[src/rtl/ms_hsiao_ecc_check.sv]
// Two-stage Hsiao SEC-DED check pipeline. The address is folded into the check bits but is not
// stored. Saturating error counters and a first-error capture sit on the output handshake.
module ms_hsiao_ecc_check #(
    parameter int unsigned CDataW = 32,
    parameter int unsigned CAddrW = 18,
    parameter int unsigned CChkW  = 7,
    parameter logic [CChkW-1:0][CAddrW+CDataW-1:0] CSens = {
        50'h054F7C5C35996, 50'h22AED9C3C5553, 50'h161DE5999AC39, 50'h098BFCA55A3C9,
        50'h3867A35CC9335, 50'h381F933335CCC, 50'h07F0733333333},
    parameter int unsigned CCntW  = 16
) (
    input  logic                    AClkH,
    input  logic                    AResetH,
    input  logic                    AVldI,
    output logic                    ARdyO,
    input  logic [CAddrW-1:0]       AAddrI,
    input  logic [CChkW+CDataW-1:0] ADataI,
    input  logic                    ACorrEn,
    output logic                    AVldO,
    input  logic                    ARdyI,
    output logic [CDataW-1:0]       ADataO,
    output logic                    ASecO,
    output logic                    ADedO,
    output logic [CChkW-1:0]        ASyndO,
    output logic [CCntW-1:0]        ASecCnt,
    output logic [CCntW-1:0]        ADedCnt,
    output logic                    ALogVld,
    output logic [CAddrW-1:0]       ALogAddr,
    output logic [CChkW-1:0]        ALogSynd,
    input  logic                    ALogClr
);

    localparam logic [CChkW-1:0] CSyndOne = 1;
    localparam logic [CCntW-1:0] CCntOne  = 1;
    localparam logic [CCntW-1:0] CCntMax  = {CCntW{1'b1}};

    // Stage 1 state
    logic                    r_s1_vld;
    logic [CAddrW-1:0]       r_s1_addr;
    logic [CDataW-1:0]       r_s1_data;
    logic [CChkW-1:0]        r_s1_synd;
    logic                    r_s1_corr;
    // Stage 2 state
    logic                    r_s2_vld;
    logic [CAddrW-1:0]       r_s2_addr;
    logic [CDataW-1:0]       r_s2_data;
    logic                    r_s2_sec;
    logic                    r_s2_ded;
    logic [CChkW-1:0]        r_s2_synd;
    // Counters and capture
    logic [CCntW-1:0]        r_sec_cnt;
    logic [CCntW-1:0]        r_ded_cnt;
    logic                    r_log_vld;
    logic [CAddrW-1:0]       r_log_addr;
    logic [CChkW-1:0]        r_log_synd;

    logic                    w_s1_adv;
    logic                    w_s2_adv;
    logic                    w_hs;
    logic [CChkW-1:0]        w_synd_in;
    logic [CChkW-1:0]        w_col;
    logic [CDataW-1:0]       w_flip;
    logic                    w_data_hit;
    logic                    w_unit;
    logic                    w_sec;
    logic                    w_ded;
    logic [CDataW-1:0]       w_data_fix;
    logic [CCntW-1:0]        w_sec_base;
    logic [CCntW-1:0]        w_ded_base;
    logic [CCntW-1:0]        w_sec_nxt;
    logic [CCntW-1:0]        w_ded_nxt;
    logic                    w_log_base;

    assign w_s2_adv = ~r_s2_vld | ARdyI;
    assign w_s1_adv = ~r_s1_vld | w_s2_adv;
    assign w_hs     = r_s2_vld & ARdyI;
    assign ARdyO    = w_s1_adv;

    // Syndrome of the incoming word: parity of selected {addr,data} bits against stored check
    always_comb begin
        w_synd_in = '0;
        for (int i = 0; i < CChkW; i++) begin
            w_synd_in[i] = (^({AAddrI, ADataI[CDataW-1:0]} & CSens[i])) ^ ADataI[CDataW+i];
        end
    end

    // Match the stage-1 syndrome to a data column; the first matching column wins
    always_comb begin
        w_flip     = '0;
        w_data_hit = 1'b0;
        w_col      = '0;
        for (int k = 0; k < CDataW; k++) begin
            for (int i = 0; i < CChkW; i++) begin
                w_col[i] = CSens[i][k];
            end
            if (!w_data_hit && (r_s1_synd == w_col)) begin
                w_flip[k]  = 1'b1;
                w_data_hit = 1'b1;
            end
        end
    end

    // Address-column, even-weight and unmatched odd syndromes all fall into DED
    assign w_unit     = (r_s1_synd != '0) && ((r_s1_synd & (r_s1_synd - CSyndOne)) == '0);
    assign w_sec      = w_data_hit | w_unit;
    assign w_ded      = (r_s1_synd != '0) & ~w_sec;
    assign w_data_fix = r_s1_data ^ (r_s1_corr ? w_flip : '0);

    // Clear is applied before the coincident handshake is counted or captured
    always_comb begin
        w_sec_base = ALogClr ? '0 : r_sec_cnt;
        w_ded_base = ALogClr ? '0 : r_ded_cnt;
        w_log_base = ALogClr ? 1'b0 : r_log_vld;
        w_sec_nxt  = w_sec_base;
        w_ded_nxt  = w_ded_base;
        if (w_hs && r_s2_sec && (w_sec_base != CCntMax)) begin
            w_sec_nxt = w_sec_base + CCntOne;
        end
        if (w_hs && r_s2_ded && (w_ded_base != CCntMax)) begin
            w_ded_nxt = w_ded_base + CCntOne;
        end
    end

    // Stage 1: register address, data, syndrome and correction enable on accept
    always_ff @(posedge AClkH or posedge AResetH) begin
        if (AResetH) begin
            r_s1_vld  <= 1'b0;
            r_s1_addr <= '0;
            r_s1_data <= '0;
            r_s1_synd <= '0;
            r_s1_corr <= 1'b0;
        end else if (w_s1_adv) begin
            r_s1_vld <= AVldI;
            if (AVldI) begin
                r_s1_addr <= AAddrI;
                r_s1_data <= ADataI[CDataW-1:0];
                r_s1_synd <= w_synd_in;
                r_s1_corr <= ACorrEn;
            end
        end
    end

    // Stage 2: register corrected data and flags; payload only moves with a valid word
    always_ff @(posedge AClkH or posedge AResetH) begin
        if (AResetH) begin
            r_s2_vld  <= 1'b0;
            r_s2_addr <= '0;
            r_s2_data <= '0;
            r_s2_sec  <= 1'b0;
            r_s2_ded  <= 1'b0;
            r_s2_synd <= '0;
        end else if (w_s2_adv) begin
            r_s2_vld <= r_s1_vld;
            if (r_s1_vld) begin
                r_s2_addr <= r_s1_addr;
                r_s2_data <= w_data_fix;
                r_s2_sec  <= w_sec;
                r_s2_ded  <= w_ded;
                r_s2_synd <= r_s1_synd;
            end
        end
    end

    // Saturating counters and first-error capture
    always_ff @(posedge AClkH or posedge AResetH) begin
        if (AResetH) begin
            r_sec_cnt  <= '0;
            r_ded_cnt  <= '0;
            r_log_vld  <= 1'b0;
            r_log_addr <= '0;
            r_log_synd <= '0;
        end else begin
            r_sec_cnt <= w_sec_nxt;
            r_ded_cnt <= w_ded_nxt;
            if (w_hs && (r_s2_sec || r_s2_ded) && !w_log_base) begin
                r_log_vld  <= 1'b1;
                r_log_addr <= r_s2_addr;
                r_log_synd <= r_s2_synd;
            end else if (ALogClr) begin
                r_log_vld  <= 1'b0;
                r_log_addr <= '0;
                r_log_synd <= '0;
            end
        end
    end

    assign AVldO    = r_s2_vld;
    assign ADataO   = r_s2_data;
    assign ASecO    = r_s2_sec;
    assign ADedO    = r_s2_ded;
    assign ASyndO   = r_s2_synd;
    assign ASecCnt  = r_sec_cnt;
    assign ADedCnt  = r_ded_cnt;
    assign ALogVld  = r_log_vld;
    assign ALogAddr = r_log_addr;
    assign ALogSynd = r_log_synd;

endmodule

[config.mk]
export PLATFORM = ihp-sg13g2
export DESIGN_NAME = ms_hsiao_ecc_check
export DESIGN_NICKNAME = d
export VERILOG_FILES = /design/src/rtl/ms_hsiao_ecc_check.sv
export SDC_FILE = /design/constraint.sdc
export NUM_CORES = 1
export LEC_CHECK = 0
export BUFFER_PORTS_ARGS = -buffer_cell sg13g2_buf_2
export CAP_MARGIN = 20
export CELL_PAD_IN_SITES_DETAIL_PLACEMENT = 1
export CELL_PAD_IN_SITES_GLOBAL_PLACEMENT = 1
export CORE_UTILIZATION = 35
export CTS_CLUSTER_DIAMETER = 150
export DETAILED_ROUTE_END_ITERATION = 6
export GPL_TIMING_DRIVEN = 0
export MAX_ROUTING_LAYER = Metal4
export PLACE_DENSITY = 0.74
export SLEW_MARGIN = 15
export SYNTH_ARGS = -nofsm -noshare
export SYNTH_HDL_FRONTEND = slang
export SYNTH_SLANG_ARGS = --single-unit
[constraint.sdc]
create_clock -name AClkH -period 3.1 [get_ports AClkH]
set_input_delay 0.155 -clock AClkH [delete_from_list [all_inputs] [get_ports AClkH]]
set_output_delay 0.155 -clock AClkH [all_outputs]
set_load 0.05 [all_outputs]
[ihp-sg13g2_excerpts/config.mk]
# Excerpt of ihp-sg13g2/config.mk
# The design's config.mk overrides what is set with ?=.
export DONT_USE_CELLS += \
sg13g2_lgcp_1 \
sg13g2_sighold \
sg13g2_slgcp_1 \
sg13g2_dfrbp_2
export IO_PLACER_V ?= Metal2
export IO_PLACER_H ?= Metal3
export CORE_MARGIN ?= 17.5
export PLACE_DENSITY ?= 0.65
export MIN_ROUTING_LAYER    ?= Metal2
export MAX_ROUTING_LAYER    ?= Metal5
[ihp-sg13g2_excerpts/tech.lef]
# Excerpt of ihp-sg13g2/lef/sg13g2_tech.lef
LAYER Metal1
  TYPE ROUTING ;
  DIRECTION HORIZONTAL ;
  PITCH 0.42 ;
  WIDTH 0.16 ;
END Metal1
LAYER Metal2
  TYPE ROUTING ;
  DIRECTION VERTICAL ;
  PITCH 0.48 ;
  WIDTH 0.20 ;
END Metal2
LAYER Metal3
  TYPE ROUTING ;
  DIRECTION HORIZONTAL ;
  PITCH 0.42 ;
  WIDTH 0.20 ;
END Metal3
LAYER Metal4
  TYPE ROUTING ;
  DIRECTION VERTICAL ;
  PITCH 0.48 ;
  WIDTH 0.20 ;
END Metal4
LAYER Metal5
  TYPE ROUTING ;
  DIRECTION HORIZONTAL ;
  PITCH 0.42 ;
  WIDTH 0.20 ;
END Metal5
# Excerpt of ihp-sg13g2/lef/sg13g2_stdcell.lef
SITE CoreSite
  CLASS CORE ;
  SIZE 0.48 BY 3.78 ;
END CoreSite
[ihp-sg13g2_excerpts/setRC.tcl]
# Excerpt of ihp-sg13g2/setRC.tcl
# kohm/um and pF/um, for estimates until the routed wires are extracted.
set_layer_rc -layer Metal2 -resistance 2.53519E-03 -capacitance 1.69121E-04
set_layer_rc -layer Metal3 -resistance 1.54329E-03 -capacitance 1.82832E-04
set_layer_rc -layer Metal4 -resistance 6.31424E-04 -capacitance 1.66454E-04
set_layer_rc -layer Metal5 -resistance 6.84051E-04 -capacitance 8.57431E-05
set_wire_rc -signal -resistance 2.07259E-03 -capacitance 1.73072E-04
set_wire_rc -clock -resistance 2.48603E-03 -capacitance 1.44812E-04
[ihp-sg13g2_excerpts/cells.lib]
/* Excerpt of the cell library that the flow read, with its values unchanged. It holds, for a
   selection of cell families, the type with the most instances after synthesis of run 1. It also
   covers part of the worst setup path after layout of run 1. Some of that path's arcs have their
   delay table, with only the index points near the path's slews and loads. Where several tables fit
   an arc's edges, the slowest sets its delay; tables that set no delay on this path are left out.
   The other tables are samples, cut to their first index points. Other cells, attributes and tables
   are omitted. */
/* ihp-sg13g2/lib/sg13g2_stdcell_typ_1p20V_25C.lib */
library (sg13g2_stdcell_typ_1p20V_25C) {
  delay_model : table_lookup;
  capacitive_load_unit (1,pf);
  leakage_power_unit : "1pW";
  time_unit : "1ns";
  voltage_unit : "1V";
  nom_temperature : 25;
  nom_voltage : 1.2;
  operating_conditions (sg13g2_stdcell_typ_1p20V_25C) {
    process : 1;
    temperature : 25;
    voltage : 1.2;
  }
  power_lut_template (POWER_7x7ds1) {
    variable_1 : input_transition_time;
    variable_2 : total_output_net_capacitance;
  }
  lu_table_template (TIMING_DELAY_7x7ds1) {
    variable_1 : input_net_transition;
    variable_2 : total_output_net_capacitance;
  }
  power_lut_template (passive_POWER_7x1ds1) {
    variable_1 : input_transition_time;
  }
  cell (sg13g2_buf_1) {
    area : 7.2576;
    pin (X) {
      direction : "output";
      function : "A";
      timing () {
        related_pin : "A";
        timing_sense : positive_unate;
        timing_type : combinational;
        cell_rise (TIMING_DELAY_7x7ds1) {
          index_1 ("0.0186, 0.0966, 0.174, 0.3294");
          index_2 ("0.001, 0.0234, 0.039, 0.0648, 0.108");
          values ( \
            "0.0497009, 0.115315, 0.158891, 0.230819, 0.350969", \
            "0.0829743, 0.149228, 0.192875, 0.26469, 0.385024", \
            "0.103788, 0.170779, 0.214343, 0.286279, 0.406452", \
            "0.132908, 0.202704, 0.246186, 0.317797, 0.437829" \
          );
        }
      }
    }
    pin (A) {
      direction : "input";
      capacitance : 0.00226339;
      rise_capacitance : 0.00229273;
      fall_capacitance : 0.00223405;
    }
  }
  cell (sg13g2_buf_2) {
    area : 9.072;
    pin (X) {
      direction : "output";
      function : "A";
      timing () {
        related_pin : "A";
        timing_sense : positive_unate;
        timing_type : combinational;
        cell_rise (TIMING_DELAY_7x7ds1) {
          index_1 ("0.0186, 0.0966");
          index_2 ("0.001, 0.0468");
          values ( \
            "0.0560683, 0.126202", \
            "0.0935084, 0.164723" \
          );
        }
      }
    }
    pin (A) {
      direction : "input";
      capacitance : 0.00261926;
      rise_capacitance : 0.002663;
      fall_capacitance : 0.00257552;
    }
  }
  cell (sg13g2_dfrbpq_1) {
    area : 48.9888;
    cell_leakage_power : 510.516;
    pin (Q) {
      direction : "output";
      function : "IQ";
      timing () {
        related_pin : "CLK";
        timing_sense : non_unate;
        timing_type : rising_edge;
        cell_rise (TIMING_DELAY_7x7ds1) {
          index_1 ("0.0186, 0.0966");
          index_2 ("0.001, 0.0234, 0.039, 0.0648");
          values ( \
            "0.156312, 0.221556, 0.264872, 0.336742", \
            "0.193883, 0.259702, 0.303134, 0.374646" \
          );
        }
      }
    }
    pin (CLK) {
      direction : "input";
      capacitance : 0.00276968;
      rise_capacitance : 0.00296935;
      fall_capacitance : 0.00253673;
      internal_power () {
        rise_power (passive_POWER_7x1ds1) {
          index_1 ("0.0186, 0.0966, 0.174");
          values ( \
            "0.0110468, 0.0106605, 0.0106869" \
          );
        }
      }
    }
    pin (D) {
      direction : "input";
      capacitance : 0.00141962;
      rise_capacitance : 0.00140953;
      fall_capacitance : 0.00142972;
    }
    pin (RESET_B) {
      direction : "input";
      capacitance : 0.00508666;
      rise_capacitance : 0.00509659;
      fall_capacitance : 0.00507838;
    }
    ff (IQ,IQN) {
      clear : "RESET_B'";
      clocked_on : "CLK";
      next_state : "D";
    }
  }
  cell (sg13g2_mux2_1) {
    area : 18.144;
    pin (X) {
      direction : "output";
      function : "(!S*A0)+(S*A1)";
      timing () {
        related_pin : "S";
        timing_sense : negative_unate;
        timing_type : combinational;
        when : "(A0 * !A1)";
        cell_fall (TIMING_DELAY_7x7ds1) {
          index_1 ("0.0966, 0.174, 0.3294, 0.6408");
          index_2 ("0.001, 0.0234, 0.039");
          values ( \
            "0.171992, 0.237997, 0.274246", \
            "0.193266, 0.259153, 0.295551", \
            "0.223782, 0.289763, 0.326061", \
            "0.268417, 0.334422, 0.370815" \
          );
        }
      }
    }
    pin (A0) {
      direction : "input";
      capacitance : 0.00278055;
      rise_capacitance : 0.00282301;
      fall_capacitance : 0.00273808;
    }
    pin (A1) {
      direction : "input";
      capacitance : 0.00288461;
      rise_capacitance : 0.0029269;
      fall_capacitance : 0.00284232;
    }
    pin (S) {
      direction : "input";
      capacitance : 0.00505031;
      rise_capacitance : 0.00509659;
      fall_capacitance : 0.00500403;
    }
  }
  cell (sg13g2_nand2_1) {
    area : 7.2576;
    cell_leakage_power : 81.2456;
    pin (Y) {
      direction : "output";
      function : "!(A*B)";
      timing () {
        related_pin : "B";
        timing_sense : negative_unate;
        timing_type : combinational;
        cell_rise (TIMING_DELAY_7x7ds1) {
          index_1 ("0.0966, 0.174");
          index_2 ("0.001, 0.0234");
          values ( \
            "0.0522366, 0.133473", \
            "0.0659379, 0.1681" \
          );
        }
      }
    }
    pin (A) {
      direction : "input";
      capacitance : 0.00288593;
      rise_capacitance : 0.00292764;
      fall_capacitance : 0.00284422;
    }
    pin (B) {
      direction : "input";
      capacitance : 0.00297812;
      rise_capacitance : 0.00309603;
      fall_capacitance : 0.0028602;
    }
  }
  cell (sg13g2_nand3b_1) {
    area : 12.7008;
    pin (Y) {
      direction : "output";
      function : "!(!A_N*B*C)";
      timing () {
        related_pin : "B";
        timing_sense : negative_unate;
        timing_type : combinational;
        cell_fall (TIMING_DELAY_7x7ds1) {
          index_1 ("0.0966, 0.174");
          index_2 ("0.001, 0.0234");
          values ( \
            "0.0810279, 0.225939", \
            "0.0980159, 0.25704" \
          );
        }
      }
    }
    pin (A_N) {
      direction : "input";
      capacitance : 0.00222256;
      rise_capacitance : 0.00225252;
      fall_capacitance : 0.00219259;
    }
    pin (B) {
      direction : "input";
      capacitance : 0.00297309;
      rise_capacitance : 0.00307879;
      fall_capacitance : 0.00286738;
    }
    pin (C) {
      direction : "input";
      capacitance : 0.00298984;
      rise_capacitance : 0.00311115;
      fall_capacitance : 0.00286853;
    }
  }
  cell (sg13g2_o21ai_1) {
    area : 9.072;
    cell_leakage_power : 126.64;
    pin (Y) {
      direction : "output";
      function : "!((A1+A2)*B1)";
    }
    pin (A1) {
      direction : "input";
      capacitance : 0.00337155;
      rise_capacitance : 0.00346418;
      fall_capacitance : 0.00327892;
    }
    pin (A2) {
      direction : "input";
      capacitance : 0.0033406;
      rise_capacitance : 0.00352754;
      fall_capacitance : 0.00315366;
    }
    pin (B1) {
      direction : "input";
      capacitance : 0.00320963;
      rise_capacitance : 0.00329962;
      fall_capacitance : 0.00311964;
    }
  }
  cell (sg13g2_xnor2_1) {
    area : 14.5152;
    cell_leakage_power : 194.767;
    pin (Y) {
      direction : "output";
      function : "!(A^B)";
      internal_power () {
        related_pin : "B";
        rise_power (POWER_7x7ds1) {
          index_1 ("0.0186, 0.0966");
          index_2 ("0.001, 0.0234");
          values ( \
            "0.00795466, 0.0079216", \
            "0.00761747, 0.00777512" \
          );
        }
      }
    }
    pin (A) {
      direction : "input";
      capacitance : 0.00562179;
      rise_capacitance : 0.00565498;
      fall_capacitance : 0.0055886;
    }
    pin (B) {
      direction : "input";
      capacitance : 0.00508831;
      rise_capacitance : 0.00510961;
      fall_capacitance : 0.00506701;
    }
  }
}
* After elaboration in Yosys (flattened, before gate mapping)
Index checks and enable logic that the tools add are counted.
** Cells by class
- Add/sub/neg operators :: 3
- Equal/unequal tests :: 34
- Multiplexer cells :: 74
- Bitwise operators :: 17
- Reductions and logical operators :: 83
** Operators with widths (number)
- $reduce_xor A50 Y1 :: 7
- $eq A7 B7 Y1 const B :: 16
- $mux W1 :: 65
- $mux W16 :: 4
- $eq A7 B6 Y1 const B :: 9
- $logic_and A1 B1 Y1 :: 38
- $mux W18 :: 2
- $add A16 B1 Y16 const B :: 2
- $logic_not A1 Y1 :: 32
- $mux W32 :: 1
- $ne A16 B16 Y1 const B :: 2
- $xor A32 B32 Y32 :: 1
- $eq A7 B5 Y1 const B :: 4
- $eq A7 B4 Y1 const B :: 2
- $mux W7 :: 2
- $and A7 B7 Y7 :: 1
- $eq A7 B3 Y1 const B :: 1
- $logic_not A7 Y1 :: 1
- $reduce_bool A7 Y1 :: 1
- $sub A7 B1 Y7 const B :: 1
- $xor A1 B1 Y1 :: 7
- $reduce_and A2 Y1 :: 2
- $not A1 Y1 :: 3
- $or A1 B1 Y1 :: 3
- 3 further kinds :: 4
** Word-level totals
- Register bits :: 177
- Bits of input ports :: 63

* Depth between registers and ports, before layout
Gate-level depths: netlist of run 1.
- Depth after elaboration :: 98
- Gate-level depth with buffers :: 9

* Least setup slack after synthesis of run 1
No wires, ideal clock.
- Kind :: register to register
- From :: register r_s2_vld (netlist: AVldO)
- To :: register r_s1_data[17]
- Library setup time :: 0.122 ns
- Data arrival time :: 1.520 ns
- Required time :: 2.978 ns
- Setup slack :: 1.458 ns
- Stages on the path, launching flop included :: 6
- Buffers on the path :: 2
- Clock period less this slack :: 1.642 ns
- Path through :: dfrbpq_1 > nand3b_1 > nand2_1 > buf_2 > buf_1 > mux2_1
** On the way
- Cells in the longest elaborated chain, start to end :: 4
** Ends and longest elaborated chain
- start: declaration :: RTL line 44 : logic r_s2_vld;
- start signal: assignment :: RTL line 153 : r_s2_vld <= r_s1_vld;
- $not A1 Y1 :: RTL line 74 : assign w_s2_adv = ~r_s2_vld | ARdyI;
- $or A1 B1 Y1 :: RTL line 74
- $or A1 B1 Y1 :: RTL line 75 : assign w_s1_adv = ~r_s1_vld | w_s2_adv;
- named net ARdyO :: RTL line 15 : output logic ARdyO,
- $reduce_and A2 Y1 (no source line)
- end signal: assignment :: RTL line 136 : r_s1_data <= ADataI[CDataW-1:0];
- end: declaration :: RTL line 40 : logic [CDataW-1:0] r_s1_data;
The timed path passes the listed nets, and every way through them passes these cells.
A chain may end at the register's enable or synchronous reset.

* Worst setup path in the final report of run 1
- From :: register r_s2_vld (netlist: AVldO)
- To :: register r_s1_data[6]
** On the way
- Cells in the longest elaborated chain, start to end :: 4
** Ends and longest elaborated chain (RTL line)
- $not A1 Y1 :: 74
- $or A1 B1 Y1 :: 74
- $or A1 B1 Y1 :: 75
- $reduce_and A2 Y1 (no source line)
Every way passes these cells.

* The excerpt's cells in the synthesized netlist of run 1
** Cells by type
- dfrbpq_1 :: number 177, total area 8671.0 um^2
- xnor2_1 :: number 144, total area 2090.2 um^2
- nand2_1 :: number 134, total area 972.5 um^2
- o21ai_1 :: number 78, total area 707.6 um^2
- mux2_1 :: number 70, total area 1270.1 um^2
- buf_1 :: number 33, total area 239.5 um^2
- buf_2 :: number 8, total area 72.6 um^2
- nand3b_1 :: number 4, total area 50.8 um^2
- types not in the excerpt (26) :: number 225, total area 2302.2 um^2
- all cells :: number 873, total area 16376.5 um^2

* Cell delays on the worst setup path of the routed design of run 1
With extracted wires. A load is pins plus wire; the timer also models wire resistance, so a delay can differ from the table's value at that load.
** Launch
- Kind :: register to register
- Launch clock arrival :: 0.3698 ns
** Arcs
- dfrbpq_1 :: pins CLK->Q, edges rise->rise, wire delay to the input 0.0000 ns, input transition 0.0278 ns, load capacitance 0.0243 pF, cell delay 0.2285 ns
- nand3b_1 :: pins B->Y, edges rise->fall, wire delay to the input 0.0002 ns, input transition 0.1045 ns, load capacitance 0.0128 pF, cell delay 0.1595 ns
- nand2_1 :: pins B->Y, edges fall->rise, wire delay to the input 0.0002 ns, input transition 0.1325 ns, load capacitance 0.0158 pF, cell delay 0.1184 ns
- buf_2 :: pins A->X, edges rise->rise, wire delay to the input 0.0004 ns, input transition 0.0944 ns, load capacitance 0.0174 pF, cell delay 0.1178 ns
- buf_1 :: pins A->X, edges rise->rise, wire delay to the input 0.0001 ns, input transition 0.0476 ns, load capacitance 0.0742 pF, cell delay 0.2675 ns
- buf_1 :: pins A->X, edges rise->rise, wire delay to the input 0.0039 ns, input transition 0.3058 ns, load capacitance 0.0314 pF, cell delay 0.2197 ns
- buf_1 :: pins A->X, edges rise->rise, wire delay to the input 0.0002 ns, input transition 0.1349 ns, load capacitance 0.0700 pF, cell delay 0.2888 ns
- mux2_1 :: pins S->X, edges rise->fall, wire delay to the input 0.0023 ns, input transition 0.2886 ns, load capacitance 0.0035 pF, cell delay 0.2230 ns
** At the end point
- Data arrival time :: 2.0002 ns
- Required time :: 3.3504 ns
- Setup slack :: 1.3502 ns

==> impl_metrics.toml, run 1 <==
[setup_path]
r2r_slack_ns = 1.35
critPathLaunch = "AVldO$_DFFE_PP0P_"
reg2reg_from = "AVldO$_DFFE_PP0P_"
cp.arrival_ns = 2.00
path_class = "reg2reg"
critPathLaunchType = "register"
cp-endpoint = "r_s1_data[6]$_DFFE_PP0P_"
path_max_fanout = 8
cp-end-kind = "register"
required_ns = 3.35
r2r-end = "r_s1_data[6]$_DFFE_PP0P_"
reg2reg_depth = 7

[timing]
fin_crit_sh_pct = 56.4
worst_pin_slew_ns = 0.329
fin_setup_tns_ns = 0
drv_fanout = 1
finClkSkew_ns = 0.00792
max_freq_mhz = 571
slew_violations = 0
finalCriticalPeriod_ns = 1.75
final_hold_viol_count = 0
relSlewSlack_pct = 86.9
setup_violations = 0
rsz0062_at_grt = "false"

[detailed_routing]
drt_iter0_drc = 361
detail_route.wl_per_cell_um = 35.0
antenna_left = 0
vias = 7206
detail_route.wirelength_um = 42400
viasPerCell = 5.95
wl_metal4_um = 912
first_pass_iters = 5
wl_metal3_um = 19700
wirelength_metal2_um = 21800
drc = 0

[finish]
layout_commonest_cell = "dfrbpq_1"
finish.utilization_pct = 45.2
nFillCells = 3037
diodes = 0
area_delta_synth_final_pct = 26.1
final_cell_mix = "177 x dfrbpq_1, 171 x buf_2, 144 x xnor2_1, 134 x nand2_1, 100 x buf_1"
nets = 1261
layout-drive-gt1-share_pct = 19.7

[placed_design]
gp_congestion = 0.668
hpwl_um = 33200
port_buffers = 163

[status]
violations = "max-fanout violations"
status = "finished with violations"

[global_route]
grt_pass1_vias = 7929
grt_max_degree = 17
grt_overflow = 0
antenna_found_initial = 0
track_usage_pct = 12.1
grt_pass1_wl_um = 61800

[logic_synthesis]
syn_inst = 873
synth-main-ff-cell = "dfrbpq_1"
synth_area_um2 = 16400
synth.distinct_cells = 34
syn_nets = 936
ys_ff_latch = 177
avgSynthCellArea_um2 = 18.8
yosysWarnings = 1
ys_seq_area_share_pct = 52.9

[floorplan]
core_area_um2 = 45700
start_util_pct = 35.8
fp.dieH_um = 251
io_pins = 164
tap-cell-count = 0
row_count = 56
dieArea_um2 = 63200
die_x_um = 251

[power_and_ir_drop]
p_per_area_nw_per_um2 = 411
p_comb_share_pct = 26.2
p_sw_uw = 2430
pwr-share-seq_pct = 46.3
p_leak_uw = 1.61
switching_share_pct = 28.6
p_int_uw = 6050
irDropWorstVdd_mv = 5.92
p_clk_share_pct = 27.6

[clocking]
cts_setup_buffers = 0
htreeDepth = 5
cts.sinks = 177
clk_latency_ns = 0.37
tritoncts = "built"
cts.clk_slew.worst_paths_ns = 0.03
cts_root_buffer = "buf_8"
cts_buffer_depth = 3
cts_buffers = 49

[hold_path]
hold_path.class = "in2reg"

[run]
drv_cap = 0
cell families (layout without fill, tap and decap cells):
kind of cell	count (synthesis)	after routing	synth area share, %
AO/OA/AOI/OAI	98	98	5.66
flip-flops	177	177	52.9
multiplexers	70	70	7.76
AND/OR/NAND/NOR	289	289	14.8
XOR/XNOR	178	178	15.8
buffers and inverters	61	399	3.09
sequential cells by signal, indices dropped and copies added, names as in the netlist:
signal and cells:
r_s1_addr 18, ALogVld 1, ADedO 1, ADataO 32, AVldO 1, ADedCnt 16, r_s1_synd 7, ASecCnt 16
ASecO 1, ASyndO 7, ALogSynd 7, ALogAddr 18, r_s1_corr 1, r_s1_vld 1, r_s2_addr 18, r_s1_data 32
synthesized netlist by cell type, types with 8 or more instances:
library cell / n / area, um2
inv_1: 14 / 76.2
nand2_1: 134 / 973
nand2b_1: 11 / 99.8
buf_2: 8 / 72.6
nor2b_1: 17 / 154
xnor2_1: 144 / 2090
dfrbpq_1: 177 / 8670
nor2_1: 51 / 370
mux2_1: 70 / 1270
a21oi_1: 8 / 72.6
o21ai_1: 78 / 708
xor2_1: 34 / 494
and2_1: 8 / 72.6
buf_1: 33 / 240
nand3_1: 21 / 191
critical path, stage by stage, from the launching register on:
cell	delay, ns
dfrbpq_1	0.23
nand3b_1	0.16
nand2_1	0.12
buf_2	0.12
buf_1	0.27
buf_1	0.22
buf_1	0.29
mux2_1	0.22
per-stage QoR:
step / instance area [um2] / total power (uW) / setup WS [ns] / cells / hold WS (ns)
6_report: 20600 / 8490 / 1.35 / 1211 / 0.0282
3_3_place_gp: 17900 / 6060 / 0.476 / 1036 / 0.272
5_1_grt: 20600 / 8840 / 1.22 / 1211 / 0.000475
4_1_cts: 20500 / 8520 / 1.37 / 1204 / 0.000654
3_5_place_dp: 18300 / 6140 / 1.37 / 1103 / 0.277
2_1_floorplan: 16400 / 5390 / 1.21 / 873 / 0.252
per-layer routing:
metal	vias to the layer above	global-route usage (%)	part of all wire, %
Metal1	3703	-	-
Metal2	3384	20.5	51
Metal3	119	14.9	47
Metal4	0	0.220	2.2
Metal5	-	-	0
power groups by stage:
stage               Clock, uW  Combinational (uW)  Sequential [uW]
global route             2470                2400             3970
detailed placement          0                2190             3950
global placement            0                2100             3960
finish                   2340                2220             3930
floorplan                   0                1020             4370
CTS                      2360                2230             3930
how the worst min path moves through the flow:
| stage | start | endpoint | slack (ns) | cells past startpoint |
|---|---|---|---|---|
| after global placement | ADataO[1]$_DFFE_PP0P_ | ADataO[1]$_DFFE_PP0P_ | 0.27 | 2 |
| after detailed placement | ADataO[4]$_DFFE_PP0P_ | ADataO[4]$_DFFE_PP0P_ | 0.28 | 2 |
| after CTS | ADataI[18] | r_s1_data[18]$_DFFE_PP0P_ | 0.0007 | 2 |
| final | ADataI[8] | r_s1_data[8]$_DFFE_PP0P_ | 0.03 | 2 |
| after global routing | ADataI[6] | r_s1_data[6]$_DFFE_PP0P_ | 0.0005 | 2 |
| after floorplan | AVldI | r_s1_vld$_DFFE_PP0P_ | 0.25 | 1 |
final cells by class:
cell class / count / area, um2 / area share [%]
flip-flops and latches: 177 / 8670 / 42.0
repair buffers: 274 / 2680 / 13.0
plain buffers: 47 / 430 / 2.08
inverters: 14 / 78.0 / 0.378
multi-input cells: 635 / 7200 / 34.9
clock buffers: 49 / 1500 / 7.28
clock inverters: 15 / 81.6 / 0.395
what timing repair did:
item / in CTS / in global routing
endpoints found under the setup margin: 0 / 0
endpoints found under the hold margin: 37 / 7
hold buffers: 37 / 7
gates resized for setup: 0 / 0
Power figures use the tool's default switching activity.
==> run 2, diff against run 1 <==
--- a/config.mk
+++ b/config.mk
@@ -5,6 +5,7 @@
 export SDC_FILE = /design/constraint.sdc
 export NUM_CORES = 1
 export LEC_CHECK = 0
+export ABC_AREA = 1
 export BUFFER_PORTS_ARGS = -buffer_cell sg13g2_buf_2
 export CAP_MARGIN = 20
 export CELL_PAD_IN_SITES_DETAIL_PLACEMENT = 1
@@ -14,7 +15,7 @@
 export DETAILED_ROUTE_END_ITERATION = 6
 export GPL_TIMING_DRIVEN = 0
 export MAX_ROUTING_LAYER = Metal4
-export PLACE_DENSITY = 0.74
+export PLACE_DENSITY = 0.75
 export SLEW_MARGIN = 15
 export SYNTH_ARGS = -nofsm -noshare
 export SYNTH_HDL_FRONTEND = slang
==> constraint.sdc (replaced) <==
create_clock -name AClkH -period 1.5 [get_ports AClkH]
set_input_delay 0.075 -clock AClkH [delete_from_list [all_inputs] [get_ports AClkH]]
set_output_delay 0.075 -clock AClkH [all_outputs]
set_load 0.05 [all_outputs]
==> run 2 against run 1 <==
Effect of this change: clock-buffer cell count stayed put; worst setup slack worse by 1.3 ns; hold slack better by 0.0040 ns; synthesized area is 2.5% higher; sequential share of layout area is 1.2 points lower; global-route usage is 0.054 points lower; highest routed layer unchanged; first-iteration DRC count is 7.8% lower; the run still ends with max-fanout violations unresolved.
==> impl_metrics.toml, run 2 <==
[clocking]
cts_buffers = 49
htreeDepth = 5
cts.sinks = 177
cts_buffer_depth = 3
cts.clk_slew.worst_paths_ns = 0.03
tritoncts = "built"
clk_latency_ns = 0.37
cts_root_buffer = "buf_8"

[global_route]
grt_overflow = 0
track_usage_pct = 12.0
grt_max_degree = 17
antenna_found_initial = 0
grt_pass1_wl_um = 64000
grt_pass1_vias = 8564

[setup_path]
reg2reg_from = "AVldO$_DFFE_PP0P_"
path_max_fanout = 8
r2r-end = "r_s1_data[6]$_DFFE_PP0P_"
r2r_slack_ns = 0.1
reg2reg_depth = 6
crit_top_cell = "buf_1"
cp-end-kind = "register"
path_cells = "dlygate4sd3_1 -> buf_2 -> inv_1 -> nand3_1 -> nand2_1 -> buf_1 -> buf_1 -> buf_1 -> mux2_1"
required_ns = 1.75
path_class = "in2reg"
crit_slowest_cell = "dlygate4sd3_1"
cp.arrival_ns = 1.66
critPathLaunchType = "primary input"
slowest_delay_ns = 0.36

[timing]
max_freq_mhz = 713
finalWorstSetupSlack_ns = 0.0979
final_hold_viol_count = 0
slew_violations = 0
setup_violations = 0
finalCriticalPeriod_ns = 1.40
drv_fanout = 1
relSlewSlack_pct = 84.6
rsz0062_at_grt = "false"
worst_pin_slew_ns = 0.385
finClkSkew_ns = 0.00625
fin_setup_tns_ns = 0
fin_crit_sh_pct = 93.5
hold_ws_ns = 0.0323

[finish]
final_cell_mix = "179 x buf_2, 176 x dfrbpq_1, 158 x xnor2_1, 130 x nor2_1, 128 x nand2_1"
instances_no_fill = 1353
nets = 1403
layout_commonest_cell = "buf_2"
nFillCells = 3213
diodes = 0
ff_latch_area_um2 = 8670
area_delta_synth_final_pct = 26.7
layout-drive-gt1-share_pct = 19.8
multiInputGateArea_um2 = 7250

[logic_synthesis]
ys_ff_latch = 177
synthTopCellsByCount = "177 x dfrbpq_1, 158 x xnor2_1, 132 x nor2_1"
ys_seq_area_share_pct = 51.6
syn_nets = 1070
synth_area_leaders = "dfrbpq_1 52%, xnor2_1 14%, nor2_1 5.7%"
synth_top_area_share_pct = 51.6
syn_inst = 1007
synth_area_um2 = 16800
synth.distinct_cells = 31
avgSynthCellArea_um2 = 16.7
yosysWarnings = 1
synth-main-ff-cell = "dfrbpq_1"
synth_largest_area_cell = "dfrbpq_1"
yosysMostFrequentCell = "dfrbpq_1"

[detailed_routing]
wirelength_metal2_um = 22600
first_pass_iters = 4
drc = 0
wl_metal4_um = 801
drt_iter0_drc = 333
antenna_left = 0
detail_route.wirelength_um = 42800
vias = 7751
detail_route.wl_per_cell_um = 31.6
viasPerCell = 5.73
wl_metal3_um = 19400

[placed_design]
gp_congestion = 0.658
hpwl_um = 33500
place_inst = 1234
dp_slack_ns = -0.139
port_buffers = 163

[floorplan]
io_pins = 164
core_area_um2 = 47100
die_x_um = 254
tap-cell-count = 0
fp.dieH_um = 254
row_count = 57
dieArea_um2 = 64500
start_util_pct = 35.7

[power_and_ir_drop]
p_per_area_nw_per_um2 = 816
p_leak_uw = 1.63
irDropWorstVdd_mv = 17.5

[status]
status = "finished with violations"
violations = "max-fanout violations"

[run]
drv_cap = 0

[hold_path]
hold_path.class = "in2reg"
whs_endpoint = "ADedCnt[2]$_DFF_PP0_"
hold_path_depth = 4
hp-start = "ALogClr"
-- run 2: changes by cell type after synthesis, sizes merged, moves of 5 or more --
cell and change:
nor2 +83, a21oi +78, inv +76, mux2 -42
o21ai -36, xnor2 +14, nor3 +9, a22oi -6
and2 -6, and3 -6, nor4 -6, nor2b -5
-- run 2: how the worst max path moves through the flow --
stage	startpoint	slack [ns]	to
final	ARdyI	0.1	r_s1_data[6]$_DFFE_PP0P_
after global routing	ALogClr	0.002	ASecCnt[14]$_DFF_PP0_
after CTS	AVldO$_DFFE_PP0P_	0.0002	ADataO[10]$_DFFE_PP0P_
after detailed placement	AVldO$_DFFE_PP0P_	-0.14	r_s1_data[22]$_DFFE_PP0P_
after global placement	AResetH	-0.08	r_s1_addr[13]$_DFFE_PP0P_
after floorplan	AVldO$_DFFE_PP0P_	0.09	r_s1_data[26]$_DFFE_PP0P_
-- run 2: layout make-up --
class                           instances  share of cell area (%)
Sequential cell                       177                    40.8
Multi-Input combinational cell        697                    34.1
Timing Repair Buffer                  282                    13.5
Clock buffer                           49                    7.07
Inverter                               90                    2.42
Buffer                                 43                    1.85
Clock inverter                         15                   0.384
-- run 2: cell families after synthesis --
group                     count (synthesis)  synth area share, %
muxes                                    28                 3.03
and+or+nand+nor                         351                 16.7
AOI/OAI and AO/OA                       130                 7.07
DFF                                     177                 51.6
xor gates and xnor gates                188                 16.2
buffers and inverters                   133                 5.33
-- run 2: stage by stage --
step	utilization (%)	total power, uW	cell area (um2)
after detailed placement	39.8	12500	18700
final	45.2	17400	21300
after global placement	38.8	12300	18300
after global routing	45.2	18100	21300
after floorplan	-	11000	16800
after CTS	45.1	17400	21200
-- run 2: report_power, final --
| group | internal, uW | total, uW | switching (uW) |
|---|---|---|---|
| registers | 7750 | 8170 | 424 |
| clock network | 3200 | 4840 | 1640 |
| logic | 1490 | 4350 | 2860 |
-- run 2: timing repair --
item / 4_1_cts / 5_1_grt
pin swaps: 0 / 0
resized for setup: 5 / 18
endpoints found under the hold margin: 58 / 0
setup buffers: 0 / 2
hold buffers: 53 / 0
setup endpoints to repair: 32 / 43
gates cloned: 0 / 0
-- run 2: layer usage --
layer,GRT usage (%),vias up,share of wire [%]
Metal1,-,4009,-
Metal3,14.1,106,45
Metal5,-,-,0
Metal2,21.3,3636,53
Metal4,0.168,0,1.9
-- run 2: critical path: cells and delay by family --
family | cells | cell delay, ns
AND/OR/NAND/NOR | 2 | 0.24
multiplexers | 1 | 0.23
buffers and inverters | 6 | 1.11
==> run 3, diff against run 2 <==
--- a/config.mk
+++ b/config.mk
@@ -11,6 +11,7 @@
 export CELL_PAD_IN_SITES_DETAIL_PLACEMENT = 1
 export CELL_PAD_IN_SITES_GLOBAL_PLACEMENT = 1
 export CORE_UTILIZATION = 35
+export CTS_BUF_LIST = sg13g2_buf_4
 export CTS_CLUSTER_DIAMETER = 150
 export DETAILED_ROUTE_END_ITERATION = 6
 export GPL_TIMING_DRIVEN = 0
==> run 3 against run 2 <==
Effect of this change: clock skew rose by 0.015 ns; highest routed layer unchanged; first-iteration DRC count is 8.1% lower; utilization shrank 1.6 points; die area unchanged; the run still ends with max-fanout violations unresolved; final area decreased by 3.6%; total power decreased by 14%; clock-buffer cell count unchanged; final cell count hardly changed; critical path depth is 3 higher; maximum frequency is 0.80% higher.
==> impl_metrics.toml, run 3 (synthesized netlist as in run 2, its figures left out) <==
[status]
status = "finished with violations"
violations = "max-fanout violations"

[power_and_ir_drop]
p_clk_share_pct = 16.8
pwr-share-seq_pct = 54.3
p_total_uw = 15000
p_leak_uw = 1.65
irDropWorstVdd_mv = 15.0
p_per_area_nw_per_um2 = 731
p_sw_uw = 4550
p_comb_share_pct = 29.0
p_int_uw = 10400
switching_share_pct = 30.4

[detailed_routing]
drt_iter0_drc = 306
first_pass_iters = 4
drc = 0
antenna_left = 0
vias = 7732
viasPerCell = 5.71
detail_route.wl_per_cell_um = 31.3
detail_route.wirelength_um = 42400

[setup_path]
path_max_fanout = 8
reg2reg_depth = 12
critPathLaunchType = "register"
required_ns = 1.76
path_cells = "buf_8 -> buf_4 -> nand3_1 -> buf_2 -> nand2b_1 -> nand2_1 -> nor3_1 -> nand4_1 -> nor2_2 -> and2_2 -> nand2_1 -> o21ai_1"
r2r-end = "ADedO$_DFFE_PP0P_"
path_class = "reg2reg"
r2r_slack_ns = 0.11
cp-end-kind = "register"
cp-endpoint = "ADedO$_DFFE_PP0P_"
crit_slowest_cell = "dfrbpq_1"
reg2reg_from = "r_s1_synd[6]$_DFFE_PP0P_"
critPathTopFamily = "simple AND/OR/NAND/NOR gates"
critPathLaunch = "r_s1_synd[6]$_DFFE_PP0P_"
cp.depth = 12
crit_top_cell = "nand2_1"
crit_buf_inv = 3
cp.arrival_ns = 1.65
slowest_delay_ns = 0.20

[floorplan]
start_util_pct = 35.7
fp.dieH_um = 254
tap-cell-count = 0
row_count = 57
io_pins = 164
core_area_um2 = 47100
die_x_um = 254
dieArea_um2 = 64500

[clocking]
cts_buffer_depth = 3
cts.sinks = 177
clk_latency_ns = 0.41
cts.clk_slew.worst_paths_ns = 0.06
htreeDepth = 5
tritoncts = "built"
cts_buffers = 49
cts_root_buffer = "buf_4"

[run]
drv_cap = 0

[placed_design]
port_buffers = 163
gp_congestion = 0.658
hpwl_um = 33500
dp_slack_ns = -0.139

[timing]
finClkSkew_ns = 0.0210
final_hold_viol_count = 0
finalWorstSetupSlack_ns = 0.109
finalCriticalPeriod_ns = 1.39
setup_violations = 0
fin_crit_sh_pct = 92.7
worst_pin_slew_ns = 0.356
slew_violations = 0
rsz0062_at_grt = "true"
relSlewSlack_pct = 85.8
drv_fanout = 1
hold_ws_ns = 0.0569
max_freq_mhz = 719

[global_route]
grt_max_degree = 17
grt_pass1_vias = 8554
grt_overflow = 0
track_usage_pct = 11.9
grt_pass1_wl_um = 63600
antenna_found_initial = 0

[finish]
nets = 1404
layout_commonest_cell = "buf_2"
diodes = 0
area_delta_synth_final_pct = 22.2
multiInputGateArea_um2 = 7250
nFillCells = 3271
final_cell_mix = "178 x buf_2, 176 x dfrbpq_1, 158 x xnor2_1, 130 x nor2_1, 128 x nand2_1"
ff_latch_area_um2 = 8670
layout-drive-gt1-share_pct = 19.8

[hold_path]
hold_path.class = "in2async"
[run 3: how the worst min path moves through the flow]
stage                     startpoint                         to  slack, ns  cells past startpoint
after floorplan           AAddrI[10]  r_s1_addr[10]$_DFFE_PP0P_       0.19                      2
after global routing         ALogClr       ASecCnt[6]$_DFF_PP0_       0.03                      5
after global placement    ADataI[14]  r_s1_data[14]$_DFFE_PP0P_       0.27                      3
after detailed placement  ADataI[14]  r_s1_data[14]$_DFFE_PP0P_       0.27                      3
final                        AResetH   r_s1_synd[6]$_DFFE_PP0P_       0.06                      3
after CTS                    ALogClr       ASecCnt[6]$_DFF_PP0_       0.03                      5
[run 3: stage by stage]
stage / cells / utilization (%) / area (um2) / setup TNS (ns)
global placement: 1170 / 38.8 / 18300 / -3.64
finish: 1354 / 43.6 / 20500 / 0
floorplan: 1007 / - / 16800 / 0
global route: 1354 / 43.6 / 20500 / -0.0365
CTS: 1353 / 43.5 / 20400 / 0
detailed placement: 1234 / 39.8 / 18700 / -2.51
[run 3: layout make-up]
class,instances,area share [%]
sequential,177,42.3
timing repair buffer,284,14.1
clock buffer,49,3.47
inverter,90,2.51
buffer,42,1.88
clock inverter,15,0.398
multi-input combinational,697,35.4
[run 3: worst register-to-register path, stage by stage, from the launching register on]
cell and delay [ns]:
dfrbpq_1 0.20, buf_8 0.08, buf_4 0.09, nand3_1 0.05, buf_2 0.12, nand2b_1 0.11, nand2_1 0.05, nor3_1 0.10
nand4_1 0.14, nor2_2 0.08, and2_2 0.13, nand2_1 0.07, o21ai_1 0.04
[run 3: metal layers]
layer   share of wire (%)  wire (um)  track usage, %  vias up
Metal3                 46      19400            14.1       91
Metal2                 53      22300            20.9     3633
Metal1                  -          -               -     4008
Metal4                1.6        674           0.235        0
Metal5                  0          0               -        -
[run 3: power by group through the flow]
| stage | clock network (uW) | registers, uW | logic, uW |
|---|---|---|---|
| 6_report | 2520 | 8140 | 4340 |
| 2_1_floorplan | 0 | 9130 | 1840 |
| 3_3_place_gp | 0 | 8220 | 4070 |
| 5_1_grt | 2760 | 8230 | 4720 |
| 4_1_cts | 2540 | 8150 | 4340 |
| 3_5_place_dp | 0 | 8230 | 4220 |
[run 3: what timing repair did]
item	4_1_cts	5_1_grt
setup buffers	0	2
endpoints found under the setup margin	35	50
hold buffers	55	0
endpoints found under the hold margin	60	0
resized for setup	6	17
pin swaps	0	1
